--- src/rtl/melody_pkg.sv ---
// melody_pkg: state encoding, note codes, ROM word layout and
// speaker divider table shared by the melody sequencer files.
package melody_pkg;

  typedef enum logic [1:0] {
    ST_IDLE  = 2'd0,
    ST_PLAY  = 2'd1,
    ST_GAP   = 2'd2,
    ST_PAUSE = 2'd3
  } seq_state_e;

  localparam logic [2:0] NOTE_REST = 3'd0;
  localparam logic [2:0] NOTE_DO   = 3'd1;
  localparam logic [2:0] NOTE_RE   = 3'd2;
  localparam logic [2:0] NOTE_MI   = 3'd3;
  localparam logic [2:0] NOTE_FA   = 3'd4;
  localparam logic [2:0] NOTE_SO   = 3'd5;
  localparam logic [2:0] NOTE_LA   = 3'd6;
  localparam logic [2:0] NOTE_SI   = 3'd7;

  localparam int NOTE_DIV_W = 22;

  localparam logic [21:0] DIV_DO = 22'd190840;
  localparam logic [21:0] DIV_RE = 22'd170068;
  localparam logic [21:0] DIV_MI = 22'd151515;
  localparam logic [21:0] DIV_FA = 22'd143266;
  localparam logic [21:0] DIV_SO = 22'd127551;
  localparam logic [21:0] DIV_LA = 22'd113636;
  localparam logic [21:0] DIV_SI = 22'd101215;

  typedef struct packed {
    logic [2:0] code;
    logic [1:0] rsvd;
    logic [2:0] dur;
  } rom_entry_t;

  function automatic rom_entry_t rom_word(
    input logic [2:0] code,
    input logic [2:0] dur
  );
    rom_entry_t w;
    w.code = code;
    w.rsvd = 2'b00;
    w.dur  = dur;
    return w;
  endfunction

  function automatic logic [NOTE_DIV_W-1:0] note_div_of(
    input logic [2:0] code
  );
    logic [NOTE_DIV_W-1:0] d;
    case (code)
      NOTE_DO: d = DIV_DO;
      NOTE_RE: d = DIV_RE;
      NOTE_MI: d = DIV_MI;
      NOTE_FA: d = DIV_FA;
      NOTE_SO: d = DIV_SO;
      NOTE_LA: d = DIV_LA;
      NOTE_SI: d = DIV_SI;
      default: d = '0;
    endcase
    return d;
  endfunction

endpackage

--- src/rtl/melody_rom.sv ---
// melody_rom: fixed melody table, combinational lookup by index.
// Entries past the stored tune read back as a one-beat rest.
module melody_rom
  import melody_pkg::*;
#(
  parameter int IW = 4
) (
  input  logic [IW-1:0] index,
  output rom_entry_t    entry
);

  // table lookup
  always_comb begin
    entry = rom_word(NOTE_REST, 3'd1);
    case (32'(index))
      0:  entry = rom_word(NOTE_DO, 3'd1);
      1:  entry = rom_word(NOTE_RE, 3'd1);
      2:  entry = rom_word(NOTE_MI, 3'd1);
      3:  entry = rom_word(NOTE_DO, 3'd1);
      4:  entry = rom_word(NOTE_DO, 3'd1);
      5:  entry = rom_word(NOTE_RE, 3'd1);
      6:  entry = rom_word(NOTE_MI, 3'd1);
      7:  entry = rom_word(NOTE_DO, 3'd1);
      8:  entry = rom_word(NOTE_MI, 3'd1);
      9:  entry = rom_word(NOTE_FA, 3'd1);
      10: entry = rom_word(NOTE_SO, 3'd2);
      11: entry = rom_word(NOTE_REST, 3'd1);
      12: entry = rom_word(NOTE_MI, 3'd1);
      13: entry = rom_word(NOTE_FA, 3'd1);
      14: entry = rom_word(NOTE_SO, 3'd2);
      15: entry = rom_word(NOTE_REST, 3'd1);
      default: entry = rom_word(NOTE_REST, 3'd1);
    endcase
  end

endmodule

--- src/rtl/melody_sequencer.sv ---
// melody_sequencer: plays the ROM melody with gaps, live keys override.
// Define MELODY_LOOP_EN to loop forever instead of stopping with done.
module melody_sequencer
  import melody_pkg::*;
#(
  parameter int SEQ_LEN    = 16,
  parameter int GAP_CYCLES = 1_000_000,
  parameter int DIV_W      = 22
) (
  input  logic                       clk,
  input  logic                       rst,
  input  logic                       beat_tick,
  input  logic                       play_pulse,
  input  logic                       stop_pulse,
  input  logic                       manual_valid,
  input  logic [DIV_W-1:0]           manual_note_div,
  output logic [DIV_W-1:0]           note_div,
  output logic                       note_valid,
  output logic [$clog2(SEQ_LEN)-1:0] seq_index,
  output logic [1:0]                 seq_state,
  output logic                       done
);

  localparam int IW = $clog2(SEQ_LEN);
  localparam int GW = $clog2(GAP_CYCLES + 1);
  localparam logic [IW-1:0] LAST   = IW'(SEQ_LEN - 1);
  localparam logic [GW-1:0] GAP_LD = GW'(GAP_CYCLES - 1);

  seq_state_e state, state_n;
  logic [IW-1:0] index, index_n, ld_index;
  logic [2:0] dur, dur_n, code, code_n;
  logic [GW-1:0] gap, gap_n;
  logic ret, ret_n;
  logic done_n, load, tick, valid_n;
  logic [DIV_W-1:0] div_n;
  rom_entry_t entry;
  logic unused_rsvd;

  // next ROM slot to enter PLAY on: 0 from IDLE or after the last note
  assign ld_index = (state == ST_GAP && index != LAST)
                  ? index + 1'b1 : '0;

  melody_rom #(.IW(IW)) u_rom (
    .index (ld_index),
    .entry (entry)
  );

  assign unused_rsvd = ^entry.rsvd;
  assign seq_index   = index;
  assign seq_state   = state;

  // state register and registered outputs
  always_ff @(posedge clk or negedge rst) begin
    if (!rst) begin
      state      <= ST_IDLE;
      index      <= '0;
      dur        <= '0;
      gap        <= '0;
      code       <= NOTE_REST;
      ret        <= 1'b0;
      done       <= 1'b0;
      note_div   <= '0;
      note_valid <= 1'b0;
    end else begin
      state      <= state_n;
      index      <= index_n;
      dur        <= dur_n;
      gap        <= gap_n;
      code       <= code_n;
      ret        <= ret_n;
      done       <= done_n;
      note_div   <= div_n;
      note_valid <= valid_n;
    end
  end

  // next state, counters and the output value they imply
  always_comb begin
    state_n = state;
    index_n = index;
    dur_n   = dur;
    gap_n   = gap;
    code_n  = code;
    ret_n   = ret;
    done_n  = 1'b0;
    load    = 1'b0;
    div_n   = '0;
    valid_n = 1'b0;
    tick    = beat_tick & ~manual_valid;
    if (stop_pulse) begin
      state_n = ST_IDLE;
      index_n = '0;
      dur_n   = '0;
      gap_n   = '0;
      code_n  = NOTE_REST;
      ret_n   = 1'b0;
    end else begin
      unique case (state)
        ST_IDLE: begin
          if (play_pulse) begin
            state_n = ST_PLAY;
            load    = 1'b1;
          end
        end
        ST_PLAY: begin
          if (play_pulse) begin
            state_n = ST_PAUSE;
            ret_n   = 1'b0;
          end else if (tick) begin
            if (dur == 3'd1) begin
              state_n = ST_GAP;
              gap_n   = GAP_LD;
            end else begin
              dur_n = dur - 3'd1;
            end
          end
        end
        ST_GAP: begin
          if (play_pulse) begin
            state_n = ST_PAUSE;
            ret_n   = 1'b1;
          end else if (!manual_valid) begin
            if (gap != '0) begin
              gap_n = gap - 1'b1;
            end else if (index != LAST) begin
              state_n = ST_PLAY;
              load    = 1'b1;
            end else begin
`ifdef MELODY_LOOP_EN
              state_n = ST_PLAY;
              load    = 1'b1;
`else
              state_n = ST_IDLE;
              index_n = '0;
              dur_n   = '0;
              code_n  = NOTE_REST;
              done_n  = 1'b1;
`endif
            end
          end
        end
        ST_PAUSE: begin
          if (play_pulse) begin
            state_n = ret ? ST_GAP : ST_PLAY;
          end
        end
        default: state_n = ST_IDLE;
      endcase
      if (load) begin
        index_n = ld_index;
        code_n  = entry.code;
        dur_n   = (entry.dur == 3'd0) ? 3'd1 : entry.dur;
      end
    end
    if (manual_valid) begin
      div_n   = manual_note_div;
      valid_n = 1'b1;
    end else if (state_n == ST_PLAY && code_n != NOTE_REST) begin
      div_n   = DIV_W'(note_div_of(code_n));
      valid_n = 1'b1;
    end
  end

endmodule

--- config.mk ---
export PLATFORM = ihp-sg13g2
export DESIGN_NAME = melody_sequencer
export DESIGN_NICKNAME = d
export VERILOG_FILES = /design/src/rtl/melody_pkg.sv /design/src/rtl/melody_rom.sv /design/src/rtl/melody_sequencer.sv
export SDC_FILE = /design/constraint.sdc
export NUM_CORES = 1
export LEC_CHECK = 0
export ABC_AREA = 1
export BUFFER_PORTS_ARGS = -buffer_cell sg13g2_buf_4
export CELL_PAD_IN_SITES_DETAIL_PLACEMENT = 0
export CELL_PAD_IN_SITES_GLOBAL_PLACEMENT = 1
export CORE_ASPECT_RATIO = 1.2
export CORE_MARGIN = 25
export CORE_UTILIZATION = 32
export CTS_BUF_LIST = sg13g2_buf_8
export DETAILED_ROUTE_END_ITERATION = 8
export GPL_TIMING_DRIVEN = 0
export PLACE_DENSITY_LB_ADDON = 0.08
export SYNTH_ARGS = -nofsm -noshare
export SYNTH_HDL_FRONTEND = slang
export SYNTH_SLANG_ARGS = --single-unit
--- constraint.sdc ---
create_clock -name clk -period 1.7 [get_ports clk]
set_clock_uncertainty 0.05 [all_clocks]
set_input_delay 0.17 -clock clk [delete_from_list [all_inputs] [get_ports clk]]
set_output_delay 0.17 -clock clk [all_outputs]
set_load 0.1 [all_outputs]
* Yosys cells after proc, flatten, opt, wreduce, memory -nomap -nowiden
Memory sizes are Yosys's and may differ from the RTL's.
Index checks and enable logic that the tools add are counted.
** Word-level totals
- Word-level logic and storage cells :: 128
- Bits of input ports :: 28
- Bits in read-only memories :: 80
- Output and inout bits :: 30
- Bits in registers :: 57
- Memories kept :: 1
** Memories
- (no name shown) :: depth 16, width 5, read ports 1, clocked after memory_dff 0, wr ports 0, RTL line melody_rom.sv:15 : case (32'(index))
** Cells by class
- Reductions and logical operators :: 13
- Bitwise operators :: 2
- Add/subtract/negate cells :: 3
- Eq/ne operators :: 32
- Muxes and demuxes :: 68
** Operators with widths (count)
- $mux W20 :: 7
- $pmux W18 S7 :: 1
- $mux W3 :: 17
- $pmux W20 S2 :: 1
- $mux W4 :: 8
- $mux W22 :: 1
- $ne A3 B3 Y1 const B :: 7
- $mux W2 :: 10
- $reduce_bool A20 Y1 :: 1
- $sub A20 B1 Y20 const B :: 1
- $mux W1 :: 18
- $mux W18 :: 1
- $ne A4 B3 Y1 const B :: 4
- $ne A4 B4 Y1 const B :: 4
- $eq A3 B3 Y1 const B :: 4
- $ne A3 B2 Y1 const B :: 4
- $reduce_bool A3 Y1 :: 3
- $pmux W2 S4 :: 1
- $reduce_and A8 Y1 :: 1
- $reduce_and A7 Y1 :: 1
- $eq A3 B1 Y1 const B :: 2
- $eq A3 B2 Y1 const B :: 2
- $pmux W3 S2 :: 1
- $reduce_and A5 Y1 :: 1
- other kinds (13) :: 17

* Longest topological paths before layout
Gate-level depths: netlist of the first run.
- Depth after elaboration :: 13
- Depth in mapped cells :: 17
- Gate-level depth less buffers :: 16

* Cells and area by module
A second synthesis of the first run with hierarchy kept.
** Second synthesis, totals
- Cell total of the unflattened synthesis :: 418
- Area total of the unflattened synthesis :: 5764.2 um2
** Modules (own cells, without submodules)
- melody_sequencer :: cells each 404, area an instance 5642.6 um2, sequential area each 2792.4 um2, instances 1
- melody_rom :: cells each 14, area an instance 121.6 um2, sequential area each 0.0 um2, instances 1

* Least setup slack after synthesis of the first run
OpenSTA, ideal clock, no wires.
- Path kind :: register to register
- Start point :: reg state[1] (netlist: seq_state[1])
- End point :: reg note_div[10]
- Setup time :: 118 ps
- Required time :: 1532 ps
- Setup slack :: -195 ps
- Stages on the path, launching flop included :: 16
- Buffers on the path :: 1
- Data arrival time :: 1727 ps
- Cells stage by stage :: dfrbpq_1 inv_2 nor2_2 inv_2 nor2_2 inv_2 nor2_2 inv_1 nor3_2 nand2_1 a21oi_2 nor3_2 nor3_2 buf_8 nand4_1 nand2_1
** Between the ends
- Word-level cells in the longest chain between the ends :: 10
- Elaborated cells on any way between the ends :: 35
- Those cells by class :: eq/ne (11); mux (19); reduce/logical (4); memory (1)
** Ends and longest elaborated chain
- start, declared :: RTL line melody_sequencer.sv:29 : seq_state_e state, state_n;
- start signal, assigned :: RTL line melody_sequencer.sv:65 : state <= state_n;
- $eq A2 B2 Y1 :: RTL line melody_sequencer.sv:40, melody_sequencer.sv:98
- $logic_and A1 B1 Y1 :: RTL line melody_sequencer.sv:40 : assign ld_index = (state == ST_GAP && index != LAST)
- $mux W4 :: RTL line melody_sequencer.sv:41 : ? index + 1'b1 : '0;
- $mem_v2 Z16 W5
- $mux W3 * :: RTL line melody_sequencer.sv:149 : if (load) begin
- $mux W3 * :: RTL line melody_sequencer.sv:90 : if (stop_pulse) begin
- net code_n[0] :: RTL line melody_sequencer.sv:31 : logic [2:0] dur, dur_n, code, code_n;
- $eq A3 B3 Y1 (tied with other cells) :: RTL line melody_pkg.sv:52 : case (code)
- $pmux W18 S7 / $logic_and A1 B1 Y1 (equally long branches) :: RTL line melody_pkg.sv:52, melody_sequencer.sv:158
- $mux W18 * :: RTL line melody_sequencer.sv:158 : end else if (state_n == ST_PLAY && code_n != NOTE_REST) begin
- $mux W22 * :: RTL line melody_sequencer.sv:155 : if (manual_valid) begin
- net div_n[10] :: RTL line melody_sequencer.sv:35 : logic [DIV_W-1:0] div_n;
- end signal, assigned :: RTL line melody_sequencer.sv:72 : note_div <= div_n;
- end, declared :: RTL line melody_sequencer.sv:17 : output logic [DIV_W-1:0] note_div,
The timed path passes the listed nets; every way through them passes the cells marked *. The select of a mux whose other input is x is not followed.
A chain may end at the register's enable or synchronous reset.

* Final worst setup path of the first run
- Start point :: reg gap[8]
- End point :: reg note_div[8]
** Between the ends
- Elaborated cells on any way between the ends :: 30
- Those cells by class :: eq/ne (8); mux (19); reduce/logical (3)
** RTL lines
- start, declared :: RTL line melody_sequencer.sv:32 : logic [GW-1:0] gap, gap_n;
- start signal, assigned :: RTL line melody_sequencer.sv:68 : gap <= gap_n;
- $reduce_bool A20 Y1 :: RTL line melody_sequencer.sv:123 : if (gap != '0) begin
- $mux W2 :: RTL line melody_sequencer.sv:123
- $mux W2 :: RTL line melody_sequencer.sv:122 : end else if (!manual_valid) begin
- $mux W2 :: RTL line melody_sequencer.sv:119 : if (play_pulse) begin
- $pmux W2 S4 :: RTL line melody_sequencer.sv:98 : unique case (state)
- $mux W2 :: RTL line melody_sequencer.sv:90
- net state_n[0] :: RTL line melody_sequencer.sv:29
- $eq A2 B1 Y1 :: RTL line melody_sequencer.sv:158
- $logic_and A1 B1 Y1 :: RTL line melody_sequencer.sv:158
- $mux W18 :: RTL line melody_sequencer.sv:158
- $mux W22 :: RTL line melody_sequencer.sv:155
- net div_n[8] :: RTL line melody_sequencer.sv:35
The timed path passes the listed nets, and every way through them passes these cells. The select of a mux whose other input is x is not followed.

==> run summary, run 1 <==
PortBufs: 55
Starting Density: 33.12%
reg2reg setup slack: -0.18 ns
top-level I/O count: 58
RR Endpoint: note_div[8]$_DFF_PN0_
flops & latches, synth: 57
reg2reg path depth: 17
Synth cell types: 29
Routed WL: 13930 µm
Synthesized Nets: 417
Util after Layout: 48.27%
Inserted Clock Buffers: 17
# H-tree levels: 4
total global routing overflow: 0
CTS tree: built
CP required: 1.74 ns
hold buffer count at CTS: 0
Via density: 5.297
row cnt: 37
Final WS setup: -0.1788 ns
hold path start: manual_note_div[20]
Worst Path Max Fanout: 6
Area Overhead vs Synth: 45.76%
Via Count: 3067
post-synthesis compound-gate area fraction: 14.42%
layout cell share with drive strength beyond 1: 31.43%
kind of critical path: reg2reg
height of the die: 194.1 µm
Worst slew margin: 90.02%
die area: 33010 µm²
Design Power: 4565 µW
pins over their fanout limit: 1
Final Max Tran Viols: 0
First-pass DRT Iterations: 4
LEAKAGE: 0.5858 µW
failing checks: max-fanout violations, negative setup slack
Die W: 170.1 µm
CORE AREA: 16720 µm²
hold endpoint: note_div[20]$_DFF_PN0_
vias in the first global route: 3197
WL Metal2: 8317 µm
routed wl Metal3: 5275 µm
Final ANT Viol Nets: 0
initial antenna violation count: 0
minimum clock period: 1.879 ns
Min-Delay Path Class: in2reg
routed length per instance: 24.06 µm
register area share after synthesis: 50.44%
Hold Path Stages: 3
first-pass GRT wire length: 21450 µm
CP max stage delay: 0.19 ns
Max-Cap Viols: 0
main combinational cell family by area after synthesis: simple AND/OR/NAND/NOR gates
Max VDD drop: 5.171 mV
fillcell total: 1058
status: finished with violations
PwrDens: 565.8 nW/µm²
Metal4 WL: 339 µm
area of the multi-input gates: 2404 µm²
worst-path cell chain: nor2_2 -> nor2b_2 -> nand2_2 -> nor3_2 -> buf_2 -> buf_1 -> buf_2 -> nand2_2 -> a21oi_2 -> nand2b_1 -> nand2b_2 -> nor3_2 -> buf_8 -> buf_16 -> buf_1 -> nand3_1 -> o21ai_1
post-synthesis simple-gate area fraction: 26.32%
worst hold margin: 0.03787 ns
xor/xnor share of the synthesized area: 0.5244%
post-DP HPWL: 10180 µm
total negative setup slack: -2.648 ns
Final nets: 594
fmax: 532.3 MHz
largest net degree at the start of global routing: 17
Skew-Pair Late Insertion Delay: 0.23 ns
Syn Area/Cell: 14.23 µm²
mux contribution to synthesized area: 0%
RSZ-0062 raised after global routing: true
slowest CP cell: dfrbpq_2
GRT Resource Usage Total: 6.014%
worst-margin pin slew: 0.2504 ns
root buf cell: buf_8
period utilization: 110.5%
Bufs on Longest Clock Path: 2
DRC viols: 0
Worst EP arrival: 1.92 ns
RR Startpoint: gap[8]$_DFFE_PN0P_
CTS Sinks: 57
Hold Violations, Final: 0
TAP cells: 0
Synth Instances: 389
Final setup viols: 28
register area: 2823 µm²
Cell Area, Synth: 5536 µm²
initial DRC count: 132
diodes inserted: 0
gpl congestion: 0.4969
crit end category: flip-flop
Critical Path Start Type: flip-flop
clk slew on worst S/H paths: 0.03 ns
YS warnings: 1
==> synthesized netlist by cell type, drive strengths merged <==
library cell	instances	area share (%)
and3	1	0.23
nand2	64	8.7
nor2	53	7.8
buf	11	2.0
a221oi	1	0.26
a22oi	1	0.20
a21o	4	0.92
dfrbpq	57	50
inv	62	6.3
nand3	27	4.4
and2	3	0.49
nand4	3	0.59
xnor2	2	0.52
nand2b	4	0.66
a21oi	27	4.5
nor4	1	0.20
nor3	12	2.5
o21ai	52	8.5
nor2b	4	0.72
==> state kept, by name, indices dropped and copies added (netlist names) <==
signal,cells
gap,20
done,1
code,3
seq_state,2
ret,1
note_valid,1
seq_index,4
dur,3
note_div,22
==> critical path: cells and delay by family, from the launching register on <==
| kind | cells | cell delay [ns] |
|---|---|---|
| AOI/OAI and AO/OA | 2 | 0.11 |
| buffers and inverters | 6 | 0.52 |
| DFF | 1 | 0.19 |
| and+or+nand+nor | 9 | 0.85 |
==> final cells by class <==
cell class / count / area share, %
plain buffers: 11 / 2.204
flip-flops and latches: 57 / 34.99
multi-input cells: 259 / 29.80
clock inverters: 15 / 1.012
inverters: 62 / 4.610
clock buffers: 17 / 4.970
repair buffers: 158 / 22.42
==> metal layers <==
metal,global-route usage (%),part of all wire [%],up-vias
Metal4,0.1384,2.4,0
Metal3,8.521,38,45
Metal5,0,0,-
Metal1,-,-,1668
Metal2,16.35,60,1354
==> worst max-delay path by stage <==
stage	from	slack [ns]	cells past startpoint	endpoint
after floorplan	seq_state[1]$_DFF_PN0_	0.0003	15	note_div[10]$_DFF_PN0_
after global placement	seq_state[1]$_DFF_PN0_	-0.30	15	note_div[10]$_DFF_PN0_
after detailed placement	seq_state[1]$_DFF_PN0_	-0.46	16	note_div[10]$_DFF_PN0_
after CTS	gap[8]$_DFFE_PN0P_	-0.17	16	note_div[10]$_DFF_PN0_
after global routing	gap[0]$_DFFE_PN0P_	-0.33	17	note_div[8]$_DFF_PN0_
final	gap[8]$_DFFE_PN0P_	-0.18	17	note_div[8]$_DFF_PN0_
==> placed cells by master, fill, tap and decap left out <==
cell type,instances
a21o_1,4
a21oi_1,21
a21oi_2,6
a221oi_1,1
a22oi_1,1
and2_1,3
and3_1,1
buf_1,85
buf_16,5
buf_2,14
buf_4,57
buf_8,25
dfrbpq_1,40
dfrbpq_2,17
inv_1,64
inv_2,10
inv_4,3
nand2_1,51
nand2_2,13
nand2b_1,3
nand2b_2,1
nand3_1,27
nand4_1,3
nor2_1,29
nor2_2,24
nor2b_1,3
nor2b_2,1
nor3_1,7
nor3_2,5
nor4_2,1
o21ai_1,52
xnor2_1,2
==> where the power goes <==
part | switching [µW] | internal, µW
combinational | 674 | 532
clock | 429 | 752
sequential | 84.7 | 2090
total | 1190 | 3380
==> logic make-up after synthesis <==
family	after synthesis
and+or+nand+nor	172
xor gates and xnor gates	2
AOI/OAI and AO/OA	85
DFF	57
buffers and inverters	73
==> stage by stage <==
stage | cell area [µm²] | instances | setup WS [ns]
2_1_floorplan | 5552 | 389 | 0.0002760
3_3_place_gp | 6350 | 444 | -0.2973
3_5_place_dp | 6496 | 464 | -0.4644
4_1_cts | 7878 | 572 | -0.1669
5_1_grt | 8069 | 579 | -0.3310
6_report | 8069 | 579 | -0.1788
==> timing repair <==
action,in CTS,in global routing
setup endpoints to repair,37,43
pin swaps,35,24
gates resized for setup,55,35
setup buffers,81,20
Note: power is estimated with default switching activity, not from simulation.
==> inputs of run 2 (changes only) <==
Settings changed: CORE_MARGIN 25 to 22.
==> run summary, run 2 (synthesis gave the netlist of run 1 again) <==
status: finished with violations
failing checks: max-fanout violations, negative setup slack
largest net degree at the start of global routing: 17
Final ANT Viol Nets: 0
Net Switching: 1214 µW
height of the die: 188.1 µm
minimum clock period: 1.833 ns
LEAKAGE: 0.5961 µW
RSZ-0062 raised after global routing: true
DRC viols: 0
gpl congestion: 0.5072
CORE AREA: 16720 µm²
root buf cell: buf_8
TAP cells: 0
hold buffer count at CTS: 0
Worst Path Max Fanout: 8
Via density: 5.442
layout cell share with drive strength beyond 1: 32.25%
diodes inserted: 0
Gate power share: 26.1%
pins over their fanout limit: 1
Internal: 3380 µW
Crit. Startpoint: gap[13]$_DFFE_PN0P_
Worst slew margin: 89.84%
top-level I/O count: 58
PortBufs: 55
switching share of power: 26.42%
die area: 30860 µm²
Top reg by flops: note_div
initial DRC count: 103
Inserted Clock Buffers: 17
Max VDD drop: 6.095 mV
period utilization: 107.8%
post-route cell area: 7922 µm²
Bufs on Longest Clock Path: 2
placed instance count: 465
crit end category: flip-flop
total global routing overflow: 0
CTS Sinks: 57
Routed WL: 13500 µm
Skew-Pair Late Insertion Delay: 0.23 ns
fillcell total: 1064
routed length per instance: 24.45 µm
Via Count: 3004
vias in the first global route: 3083
kind of critical path: reg2reg
Worst EP arrival: 1.89 ns
initial antenna violation count: 0
row cnt: 37
CTS tree: built
Final Max Tran Viols: 0
Critical Path Start Type: flip-flop
commonest cells after routing, fill and taps aside: 66 x inv_1, 65 x buf_1, 56 x buf_4
most frequent cell on the critical path: nor3_2
first-pass GRT wire length: 20510 µm
fmax: 545.6 MHz
Max-Cap Viols: 0
slowest CP cell: dfrbpq_2
Hold Violations, Final: 0
max reg flops: 22
CP required: 1.76 ns
Min-Delay Path Class: in2reg
register area: 2829 µm²
RR Startpoint: gap[13]$_DFFE_PN0P_
First-pass DRT Iterations: 4
Design Power: 4595 µW
Area Overhead vs Synth: 43.10%
worst-margin pin slew: 0.2548 ns
DP Worst Slack: -0.4824 ns
PwrDens: 580.0 nW/µm²
post-DP HPWL: 9931 µm
clk slew on worst S/H paths: 0.03 ns
dpl cell area: 6503 µm²
Final nets: 567
Starting Density: 33.12%
Final setup viols: 34
most common cell after layout, fill and taps aside: inv_1
sequential group share of total power: 47.6%
GRT Resource Usage Total: 6.080%
CP max stage delay: 0.19 ns
Util after Layout: 47.39%
Layout Cells excl Fill: 552
# H-tree levels: 4
Final WS setup: -0.1330 ns
worst-path cell chain: nor2_2 -> nand3_1 -> nor3_2 -> nand3_1 -> buf_1 -> nand2_2 -> nand4_1 -> nand2_2 -> nor3_2 -> nor3_2 -> buf_8 -> buf_16 -> nand4_1 -> nand2_1
hold path start: manual_note_div[21]
Clk pwr share: 26.3%
area of the multi-input gates: 2415 µm²
Die W: 164.1 µm
## run 2: cell types whose count changed in the layout (fill, tap and decap cells not counted), sizes merged
| cell | previous run | this run |
|---|---|---|
| buf | 186 | 159 |
## run 2: worst paths after layout
check / to / slack [ns] / depth (start not counted)
worst max-delay path: note_div[10]$_DFF_PN0_ / -0.13 / 14
worst min-delay path: note_div[21]$_DFF_PN0_ / 0.04 / 3
worst max register to register: note_div[10]$_DFF_PN0_ / -0.13 / 14
worst min register to register: gap[15]$_DFFE_PN0P_ / 0.25 / 2
max in group asynchronous: note_div[18]$_DFF_PN0_ / 0.78 / 4
min in group asynchronous: note_div[20]$_DFF_PN0_ / 0.26 / 2
## run 2: metrics by stage
| stage | hold WS, ns | setup TNS, ns |
|---|---|---|
| after floorplan | 0.2031 | 0 |
| after global placement | 0.2481 | -5.993 |
| after CTS | 0.02164 | -1.951 |
| after global routing | 0.01889 | -7.599 |
| final | 0.03822 | -1.616 |
| after detailed placement | 0.2514 | -10.39 |
## run 2: power groups by stage
| stage | Clock [µW] | Sequential, µW | Combinational [µW] |
|---|---|---|---|
| 2_1_floorplan | 0 | 2320 | 446 |
| 3_3_place_gp | 0 | 2190 | 822 |
| 3_5_place_dp | 0 | 2190 | 851 |
| 4_1_cts | 1230 | 2180 | 1050 |
| 5_1_grt | 1290 | 2200 | 1300 |
| 6_report | 1210 | 2190 | 1200 |
## run 2: area by class of cell
class	instances	area share, %
Clock inverter	15	1.031
Timing Repair Buffer	131	20.41
Sequential cell	57	35.71
Inverter	62	4.787
Buffer	11	2.519
Clock buffer	17	5.062
Multi-Input combinational cell	259	30.49
## run 2: critical path, delay by kind of cell, from the launching register on
family,cells,cell delay [ns]
simple gates,11,1.17
buf+inv,3,0.28
flops,1,0.19
## run 2: what timing repair did
action | in CTS | in global routing
hold endpoints to repair | 0 | 0
resized for setup | 46 | 46
pin swaps | 28 | 27
setup buffers | 44 | 13
setup endpoints to repair | 37 | 41
gates cloned | 0 | 0
## run 2: routing by layer
metal   GRT usage (%)  vias up  routed length (µm)
Metal4              0        0                 194
Metal5              0        -                   0
Metal1              -     1631                   -
Metal2          15.99     1332                7969
Metal3          9.045       41                5336
